===== src/rtl/memory_arbiter.sv =====
// Round-robin arbiter sharing one combinational memory read port between
// code fetch (requester 0) and data read (requester 1), with programmable wait states.
module memory_arbiter #(
  parameter int ADDR_WIDTH  = 32,
  parameter int DATA_WIDTH  = 32,
  parameter int DEPTH       = 32,
  parameter int WAIT_STATES = 1
) (
  input  logic                  clock,
  input  logic                  reset,
  input  logic [1:0]            req_valid,
  input  logic [ADDR_WIDTH-1:0] req_addr0,
  input  logic [ADDR_WIDTH-1:0] req_addr1,
  output logic [1:0]            req_ready,
  output logic [1:0]            rsp_valid,
  output logic [DATA_WIDTH-1:0] rsp_data,
  output logic                  rsp_error,
  output logic [ADDR_WIDTH-1:0] mem_address,
  input  logic [DATA_WIDTH-1:0] mem_read_data,
  output logic                  busy
);

  typedef enum logic {
    IDLE = 1'b0,
    BUSY = 1'b1
  } state_t;

  localparam logic [3:0]            WAIT_CNT   = 4'(WAIT_STATES);
  localparam logic [ADDR_WIDTH-1:0] DEPTH_ADDR = ADDR_WIDTH'(DEPTH);

  state_t                state_q, state_d;
  logic                  rr_q, rr_d;       // 1 = requester 1 preferred on a tie
  logic                  id_q, id_d;
  logic [3:0]            cnt_q, cnt_d;
  logic [ADDR_WIDTH-1:0] mem_address_q, mem_address_d;
  logic [1:0]            rsp_valid_q, rsp_valid_d;
  logic [DATA_WIDTH-1:0] rsp_data_q, rsp_data_d;
  logic                  rsp_error_q, rsp_error_d;
  logic [1:0]            grant_s;
  logic                  out_of_range_s;

  assign out_of_range_s = (mem_address_q >= DEPTH_ADDR);

  // Grant selection: only offered while idle, ties broken by the round-robin pointer
  always_comb begin
    grant_s = 2'b00;
    if (state_q == IDLE) begin
      case (req_valid)
        2'b01:   grant_s = 2'b01;
        2'b10:   grant_s = 2'b10;
        2'b11:   grant_s = rr_q ? 2'b10 : 2'b01;
        default: grant_s = 2'b00;
      endcase
    end else begin
      grant_s = 2'b00;
    end
  end

  // Next-state and next-output computation for the IDLE/BUSY sequencer
  always_comb begin
    state_d       = state_q;
    rr_d          = rr_q;
    id_d          = id_q;
    cnt_d         = cnt_q;
    mem_address_d = mem_address_q;
    rsp_valid_d   = 2'b00;
    rsp_data_d    = rsp_data_q;
    rsp_error_d   = rsp_error_q;
    case (state_q)
      IDLE: begin
        if (grant_s != 2'b00) begin
          id_d          = grant_s[1];
          mem_address_d = grant_s[1] ? req_addr1 : req_addr0;
          cnt_d         = WAIT_CNT;
          rr_d          = !grant_s[1];
          state_d       = BUSY;
        end else begin
          state_d = IDLE;
        end
      end
      BUSY: begin
        if (cnt_q != 4'd0) begin
          cnt_d = cnt_q - 4'd1;
        end else begin
          // Out-of-range reads never expose whatever the memory model returns
          rsp_data_d  = out_of_range_s ? {DATA_WIDTH{1'b0}} : mem_read_data;
          rsp_error_d = out_of_range_s;
          rsp_valid_d = id_q ? 2'b10 : 2'b01;
          state_d     = IDLE;
        end
      end
      default: state_d = IDLE;
    endcase
  end

  // State and output registers with synchronous reset
  always_ff @(posedge clock) begin
    if (reset) begin
      state_q       <= IDLE;
      rr_q          <= 1'b0;
      id_q          <= 1'b0;
      cnt_q         <= 4'd0;
      mem_address_q <= {ADDR_WIDTH{1'b0}};
      rsp_valid_q   <= 2'b00;
      rsp_data_q    <= {DATA_WIDTH{1'b0}};
      rsp_error_q   <= 1'b0;
    end else begin
      state_q       <= state_d;
      rr_q          <= rr_d;
      id_q          <= id_d;
      cnt_q         <= cnt_d;
      mem_address_q <= mem_address_d;
      rsp_valid_q   <= rsp_valid_d;
      rsp_data_q    <= rsp_data_d;
      rsp_error_q   <= rsp_error_d;
    end
  end

  assign req_ready   = grant_s;
  assign rsp_valid   = rsp_valid_q;
  assign rsp_data    = rsp_data_q;
  assign rsp_error   = rsp_error_q;
  assign mem_address = mem_address_q;
  assign busy        = (state_q == BUSY);

endmodule


===== config.mk =====
export PLATFORM = asap7
export DESIGN_NAME = memory_arbiter
export DESIGN_NICKNAME = d
export VERILOG_FILES = /design/src/rtl/memory_arbiter.sv
export SDC_FILE = /design/constraint.sdc
export NUM_CORES = 1
export LEC_CHECK = 0
export BUFFER_PORTS_ARGS = -buffer_cell BUFx3_ASAP7_75t_R
export CORE_AREA = 1 1 11.8 12
export CORNER = WC
export CTS_CLUSTER_SIZE = 24
export DETAILED_ROUTE_END_ITERATION = 6
export DIE_AREA = 0 0 12.8 13
export PLACE_DENSITY = 0.72
export REMOVE_ABC_BUFFERS = 1
export SKIP_CTS_REPAIR_TIMING = 1
export SLEW_MARGIN = 10
export SYNTH_ARGS = -nofsm -noshare
export SYNTH_HDL_FRONTEND = slang
export SYNTH_SLANG_ARGS = --single-unit

===== constraint.sdc =====
# times in ps, capacitances in fF
create_clock -name clock -period 710 [get_ports clock]
set_clock_uncertainty 10 [all_clocks]
set_input_delay 71 -clock clock [delete_from_list [all_inputs] [get_ports clock]]
set_output_delay 71 -clock clock [all_outputs]
set_load 5 [all_outputs]

==> results.cfg, run 1 <==
[critical_path]
r2r_slack_ps = 231
worstSetupPathType = reg2out
endpoint = req_ready[1]
cp.buffers_inverters = 2
path_cells = AND2x4, NAND2x2, INVx2, BUFx3
rr_endpoint = mem_address[16]$_SDFFE_PP0P_
critPathTopFamily = flip-flops
crit_start = busy$_SDFF_PP0_
slowest_delay_ps = 136
cp_data_arrival_time_ps = 471
path_depth = 4
crit_fanout = 25
reg2regPathDepth = 4
cp-start-kind = flop
critPathRequiredTime_ps = 629
r2r_start = busy$_SDFF_PP0_
cp-end-kind = primary output
crit_slowest_cell = DFFHQNx1

[global_routing]
grt_pass1_wl_um = 1650
grt_start_max_net_pins = 46
grt_pass1_vias = 3493
grt_overflow = 0
grt_usage = 0.0773

[drt]
antenna_left = 0
drcViolationCount = 0
viasPerCell = 6.44
vias = 3899
wl_per_cell_um = 1.85
drt-total-wl_um = 1120
first_pass_iters = 4
drt_iter0_drc = 64

[finish]
final_cell_mix = BUFx3 (170), DFFHQNx1 (74), INVx1 (69)
layout_commonest_cell = BUFx3
drive_above_1_share = 0.564
multiInputGateArea_um2 = 17.8
fill_cells = 576
area_growth_pct = 33.9
instances_no_fill = 605
ff_latch_area_um2 = 21.6
layout.nets = 620
antenna-diode-count = 0
fin_util = 0.558

[power_and_ir_drop]
swShare = 0.273
p_clk_frac = 0.321
p_comb_frac = 0.261
peakVddDrop_uv = 2160
intPower_w = 0.000192
power_density_nw_per_um2 = 4100
p_leak_nw = 896
seqPwrFrac = 0.419
p_switching_w = 0.0000725

[timing]
slew_violations = 0
maxSlewHeadroom = 0.224
worst_slack_ps = 158
clock.fmax_mhz = 1810
finalSetupViolations = 0
worst_slew_pin_slew_ps = 248
rsz0062_at_grt = no
holdWs_ps = 17.1
final_hold_viol_count = 0
finalCriticalPeriod_ps = 552
fin_crit_sh = 0.777
setup_tns_ps = 0

[die]
dieArea_um2 = 166
rows = 40
start_util = 0.417
dieHeight_um = 13
io_pins = 170
die_w_um = 12.8
core_area_um2 = 116

[placed_design]
port_buffers = 169
gp_congestion = 0.531
dp_cells = 556
dpl.hpwl_um = 834
place_ws_ps = 238

[synth]
async_flop_share = 0
synth_cells = 372
ys_seq_elements = 74
syn_area_per_cell_um2 = 0.130
synth_ff_type = DFFHQNx1
synth_area_um2 = 48.4
seq_area_frac_synth = 0.446
yosys_warnings = 1
synth_cell_types = 29

[min_path]
hold_path.class = in2reg

[clock_tree]
h-tree-depth = 3
cts_tree = built
worstSkewPairLatency_ps = 91
cts.clk_slew.worst_paths_ps = 37
cts.sinks = 74
clk_path_buf_depth = 2
root_buffer = BUFx4
tritoncts.num_buffers = 9

[outcome]
outcome = complete, no violations

[job]
drv_cap = 0
-- power groups by stage --
stage                      clock, W  combinational, W  sequential, W
after global routing      0.0000895         0.0000723       0.000111
after global placement            0         0.0000667       0.000115
after CTS                 0.0000863         0.0000671       0.000111
after detailed placement          0         0.0000669       0.000115
after floorplan                   0         0.0000439       0.000114
final                     0.0000852         0.0000692       0.000111
-- cells in the mapped netlist, types with 2 or more instances --
library cell,instances,share of area
DFFHQNx1,74,0.45
AO32x1,33,0.080
AND3x1,10,0.018
OA211x2,11,0.027
OAI21x1,2,0.0048
NOR2x1,6,0.011
BUFx6f,5,0.015
BUFx2,31,0.047
AND2x2,27,0.049
AO21x1,12,0.022
BUFx3,31,0.056
AO222x2,23,0.083
OA21x2,5,0.011
AND4x2,2,0.0048
INVx1,70,0.063
AND4x1,4,0.0084
NAND2x1,12,0.022
AND5x1,3,0.0072
-- per-stage QoR --
| stage | instance area, um^2 | total power, W |
|---|---|---|
| after floorplan | 42.6 | 0.000158 |
| after global placement | 59.9 | 0.000182 |
| after detailed placement | 59.9 | 0.000182 |
| after CTS | 62.4 | 0.000265 |
| after global routing | 64.8 | 0.000273 |
| final | 64.8 | 0.000266 |
-- sequential cells by signal, indices dropped and copies added (netlist names) --
| register | count |
|---|---|
| rsp_valid | 2 |
| mem_address | 32 |
| busy | 1 |
| cnt_q | 4 |
| rr_q | 1 |
| rsp_data | 32 |
| rsp_error | 1 |
| id_q | 1 |
-- worst min-delay path, cell delays in order --
cell	delay, ps
BUFx2	19
BUFx3	33
AOI211x1	18
-- layer usage --
| layer | routed length [um] | up-vias | track usage |
|---|---|---|---|
| M1 | - | 1544 | - |
| M2 | 422 | 1981 | 0.182 |
| M3 | 463 | 299 | 0.128 |
| M4 | 173 | 75 | 0.0414 |
| M5 | 59 | 0 | 0.0329 |
| M6 | 0 | 0 | 0 |
| M7 | 0 | - | 0 |
-- logic make-up (layout without fill, tap and decap cells) --
group | after synthesis | count (layout) | share of synthesized area
buffers and inverters | 140 | 293 | 0.186
AND/OR/NAND/NOR | 70 | 70 | 0.136
AO/OA/AOI/OAI | 88 | 88 | 0.232
flip-flops | 74 | 74 | 0.446
-- worst min path at each step --
stage / start / to / cells past startpoint
after floorplan: reset / cnt_q[0]$_SDFFE_PP0P_ / 1
after global placement: id_q$_SDFFE_PP0P_ / rsp_valid[0]$_SDFF_PP0_ / 1
after detailed placement: id_q$_SDFFE_PP0P_ / rsp_valid[0]$_SDFF_PP0_ / 1
after CTS: reset / cnt_q[0]$_SDFFE_PP0P_ / 2
after global routing: reset / cnt_q[0]$_SDFFE_PP0P_ / 3
final: reset / cnt_q[0]$_SDFFE_PP0P_ / 3
-- final cells by class --
class,count,area share
timing repair buffer,205,0.269
clock buffer,13,0.0340
sequential,74,0.333
tap,80,0.0360
inverter,72,0.0495
clock inverter,3,0.00383
multi-input combinational,158,0.275
No activity file was read; power rests on OpenSTA's default activity.
==> run 2: changes to the inputs <==
- PLACE_DENSITY: 0.72 -> 0.75
- clock period: 710 -> 470 ps (I/O delays scaled with it)
==> run 2 against run 1 <==
  * Utilization up 3.0 points
  * Critical path depth rose by 1
  * First-iteration DRC count increased by 31%
  * Power up 58%
  * Non-clock buffer count up 43
  * Critical path type is now reg2reg
  * Critical endpoint is now rsp_data[17]$_SDFFE_PP0P_
==> results.cfg, run 2 (synthesis results as in run 1) <==
[critical_path]
path_cells = BUFx2, INVx3, AND3x2, AND4x2, AO32x1
cp-start-kind = flop
r2r_slack_ps = 16
reg2regPathDepth = 5
cp_data_arrival_time_ps = 513
crit_slowest_cell = DFFHQNx2
critPathRequiredTime_ps = 529
slowest_delay_ps = 119
r2r_start = busy$_SDFF_PP0_
rr_endpoint = rsp_data[17]$_SDFFE_PP0P_
crit_fanout = 32
worstSetupPathType = reg2reg
cp-end-kind = flop

[die]
dieHeight_um = 13
dieArea_um2 = 166
die_w_um = 12.8
core_area_um2 = 116
rows = 40
start_util = 0.417
io_pins = 170

[drt]
viasPerCell = 6.28
first_pass_iters = 4
drt_iter0_drc = 84
antenna_left = 0
wl_per_cell_um = 1.92
vias = 4071
drcViolationCount = 0
drt-total-wl_um = 1250

[placed_design]
dpl.hpwl_um = 862
place_area_um2 = 60.2
dp_cells = 560
gp_congestion = 0.548
port_buffers = 169

[power_and_ir_drop]
swShare = 0.263
p_clk_frac = 0.335
power_density_nw_per_um2 = 6150
peakVddDrop_uv = 2980
p_leak_nw = 947
intPower_w = 0.000308
seqPwrFrac = 0.396
p_comb_frac = 0.269
p_switching_w = 0.000111

[clock_tree]
cts.sinks = 74
h-tree-depth = 3
cts_tree = built
root_buffer = BUFx4
worstSkewPairLatency_ps = 91
tritoncts.num_buffers = 9
clk_path_buf_depth = 2
cts.clk_slew.worst_paths_ps = 37

[timing]
slew_violations = 0
finalSetupViolations = 0
clock.fmax_mhz = 2200
maxSlewHeadroom = 0.273
fin_crit_sh = 0.966
setup_tns_ps = 0
finalCriticalPeriod_ps = 454
rsz0062_at_grt = no
final_hold_viol_count = 0
worst_slew_pin_slew_ps = 233

[finish]
layout_commonest_cell = BUFx3
antenna-diode-count = 0
final_cell_mix = BUFx3 (171), BUFx2 (77), DFFHQNx1 (73)
stdcell_area_um2 = 68.3
layout.nets = 664
instances_no_fill = 648
drive_above_1_share = 0.599
area_growth_pct = 41.1

[min_path]
worst_hold_path.num_cells = 3
hold_start = req_addr0[22]
hold_path.class = in2reg
hold_end = mem_address[22]$_SDFFE_PP0P_

[outcome]
outcome = complete, no violations

[global_routing]
grt_pass1_wl_um = 1730
grt_usage = 0.0809
grt_pass1_vias = 3587
grt_start_max_net_pins = 68
grt_overflow = 0

[job]
drv_cap = 0
==> run 2: cell type report <==
cell class	count	area, um^2
tap	80	2.33
clock buffer	15	2.67
fill	575	47.8
timing repair buffer	248	20.6
timing repair inverter	1	0.0583
multi-input combinational	158	17.8
sequential	74	21.6
inverter	72	3.25
==> run 2: layer usage <==
layer,vias to the layer above,track usage,wire [um]
M7,-,0,0
M6,0,0,0
M5,0,0.0329,52
M4,69,0.0462,199
M3,309,0.139,564
M2,2062,0.183,431
M1,1631,-,-
==> run 2: how the worst max path moves through the flow <==
stage                     from                        end  slack (ps)  cells after the start
2_1_floorplan            reset   rsp_data[0]$_SDFFE_PP0P_         -59                      4
3_3_place_gp   busy$_SDFF_PP0_  rsp_data[27]$_SDFFE_PP0P_          37                      4
3_5_place_dp   busy$_SDFF_PP0_   rsp_data[6]$_SDFFE_PP0P_          28                      4
4_1_cts        busy$_SDFF_PP0_               req_ready[1]         -53                      4
5_1_grt        busy$_SDFF_PP0_               req_ready[0]         0.3                      2
6_report       busy$_SDFF_PP0_  rsp_data[17]$_SDFFE_PP0P_          16                      5
==> run 2: through the flow <==
stage | worst slack (ps) | hold WS [ps] | total power [W] | util
final | 16.0 | 9.76 | 0.000420 | 0.588
after global routing | 0.339 | 2.10 | 0.000432 | 0.588
after CTS | -53.5 | -33.4 | 0.000412 | 0.542
after detailed placement | 28.1 | 70.1 | 0.000276 | 0.519
after global placement | 37.0 | 69.9 | 0.000275 | 0.519
after floorplan | -59.3 | 30.0 | 0.000239 | -
==> run 2: worst max-delay path: cells and delay by family (launching register included) <==
kind / cells / cell delay [ps]
and+or+nand+nor: 2 / 161
DFF: 1 / 119
AOI/OAI and AO/OA: 1 / 68
buffers and inverters: 2 / 66
==> run 2: power groups by stage <==
stage | sequential, W | combinational [W] | clock [W]
2_1_floorplan | 0.000173 | 0.0000661 | 0
3_3_place_gp | 0.000173 | 0.000102 | 0
3_5_place_dp | 0.000173 | 0.000103 | 0
4_1_cts | 0.000167 | 0.000103 | 0.000142
5_1_grt | 0.000167 | 0.000118 | 0.000148
6_report | 0.000166 | 0.000113 | 0.000141
==> run 3: changes to the inputs <==
--- a/config.mk
+++ b/config.mk
@@ -15,4 +15,5 @@
 export REMOVE_ABC_BUFFERS = 1
 export SKIP_CTS_REPAIR_TIMING = 1
+export SKIP_LAST_GASP = 1
 export SLEW_MARGIN = 10
 export SYNTH_ARGS = -nofsm -noshare
--- a/constraint.sdc
+++ b/constraint.sdc
@@ -4,3 +4,3 @@
 set_input_delay 47 -clock clock [delete_from_list [all_inputs] [get_ports clock]]
 set_output_delay 47 -clock clock [all_outputs]
-set_load 5 [all_outputs]
+set_load 0.5 [all_outputs]
==> run 3 against run 2 <==
  * Worst hold slack worse by 0.69 ps
  * Sequential cell count unchanged
  * Clock power about the same
  * Combinational power shrank 15%
  * Die area unchanged
  * Worst setup slack got worse by 0.10 ps
  * Register-to-register slack hardly changed
  * Final area is 0.32% lower
  * Largest cell class unchanged
  * Highest routed layer unchanged
==> results.cfg, run 3 (synthesis results as in run 1) <==
[timing]
setup_tns_ps = 0
finalCriticalPeriod_ps = 454
worst_slew_pin_slew_ps = 228
finalSetupViolations = 0
maxSlewHeadroom = 0.287
clock.fmax_mhz = 2200
rsz0062_at_grt = no
worst_slack_ps = 15.9
fin_crit_sh = 0.966
slew_violations = 0
final_hold_viol_count = 0

[die]
io_pins = 170
start_util = 0.417
rows = 40
core_area_um2 = 116
dieHeight_um = 13
dieArea_um2 = 166
die_w_um = 12.8

[finish]
antenna-diode-count = 0
layout.nets = 661
final_cell_mix = BUFx3 (171), BUFx2 (74), DFFHQNx1 (73)
multiInputGateArea_um2 = 17.8
area_growth_pct = 40.6
layout_commonest_cell = BUFx3
drive_above_1_share = 0.596
fill_cells = 575
ff_latch_area_um2 = 21.6

[drt]
drt-total-wl_um = 1250
antenna_left = 0
first_pass_iters = 4
drt_iter0_drc = 80
vias = 4103
m3_length_um = 561
routed-wl-m4_um = 186
viasPerCell = 6.36
wl_m2_um = 447
drcViolationCount = 0
wl_per_cell_um = 1.93
top_layer_used = M5

[power_and_ir_drop]
peakVddDrop_uv = 2930
power_density_nw_per_um2 = 5930
p_leak_nw = 944

[outcome]
outcome = complete, no violations

[global_routing]
grt_pass1_wl_um = 1730
grt_start_max_net_pins = 68
grt_overflow = 0
grt_usage = 0.0809
grt_pass1_vias = 3587

[placed_design]
place_ws_ps = 28.1
port_buffers = 169
dpl.hpwl_um = 862
gp_congestion = 0.548

[job]
drv_cap = 0

[critical_path]
crit_fanout = 32
r2r_slack_ps = 16
cp_data_arrival_time_ps = 514
cp-end-kind = flop
worstSetupPathType = reg2reg
critPathRequiredTime_ps = 530
cp-start-kind = flop

[clock_tree]
cts.clk_slew.worst_paths_ps = 37
clk_path_buf_depth = 2
root_buffer = BUFx4
cts_tree = built
tritoncts.num_buffers = 9
h-tree-depth = 3
worstSkewPairLatency_ps = 91
cts.sinks = 74

[min_path]
hold_path.class = in2reg
-- run 3: cell count changes in the layout (fill, tap and decap cells not counted) --
cell,change
BUFx2,-3
-- run 3: area by class of cell --
type,instances,share of cell area
Timing Repair Buffer,245,0.299
Timing Repair inverter,1,0.000857
Inverter,72,0.0478
Clock buffer,15,0.0392
Sequential cell,74,0.317
Tap cell,80,0.0343
Multi-Input combinational cell,158,0.262
-- run 3: worst paths after layout --
check / start / to / cells past startpoint
worst max-delay path: busy$_SDFF_PP0_ / rsp_data[17]$_SDFFE_PP0P_ / 5
worst min-delay path: req_addr0[22] / mem_address[22]$_SDFFE_PP0P_ / 3
worst max register to register: busy$_SDFF_PP0_ / rsp_data[17]$_SDFFE_PP0P_ / 5
worst min register to register: id_q$_SDFFE_PP0P_ / rsp_valid[0]$_SDFF_PP0_ / 1
-- run 3: power by group --
group          internal [W]  leakage (nW)  switching, W
Combinational     0.0000574           695     0.0000382
Clock             0.0000899          52.6     0.0000512
Sequential         0.000160           196    0.00000610
Total              0.000307           944     0.0000955
-- run 3: worst max-delay path: stages (launching register included) --
cell and delay, ps:
DFFHQNx2 119, BUFx2 47, INVx3 19, AND3x2 48, AND4x2 114, AO32x1 68
-- run 3: per-layer routing --
metal,up-vias,global-route usage
M2,2082,0.183
M3,327,0.139
M4,69,0.0462
M5,0,0.0329
M7,-,0
M1,1625,-
M6,0,0
-- run 3: metrics by stage --
step                std cells   util  hold slack, ps  instance area [um^2]  power, W
CTS                       575  0.542           -33.4                  62.9  0.000396
floorplan                 304      -            30.0                  42.6  0.000223
global route              645  0.586            2.13                  68.1  0.000416
global placement          560  0.519            69.9                  60.2  0.000259
finish                    645  0.586            9.07                  68.1  0.000404
detailed placement        560  0.519            70.1                  60.2  0.000260
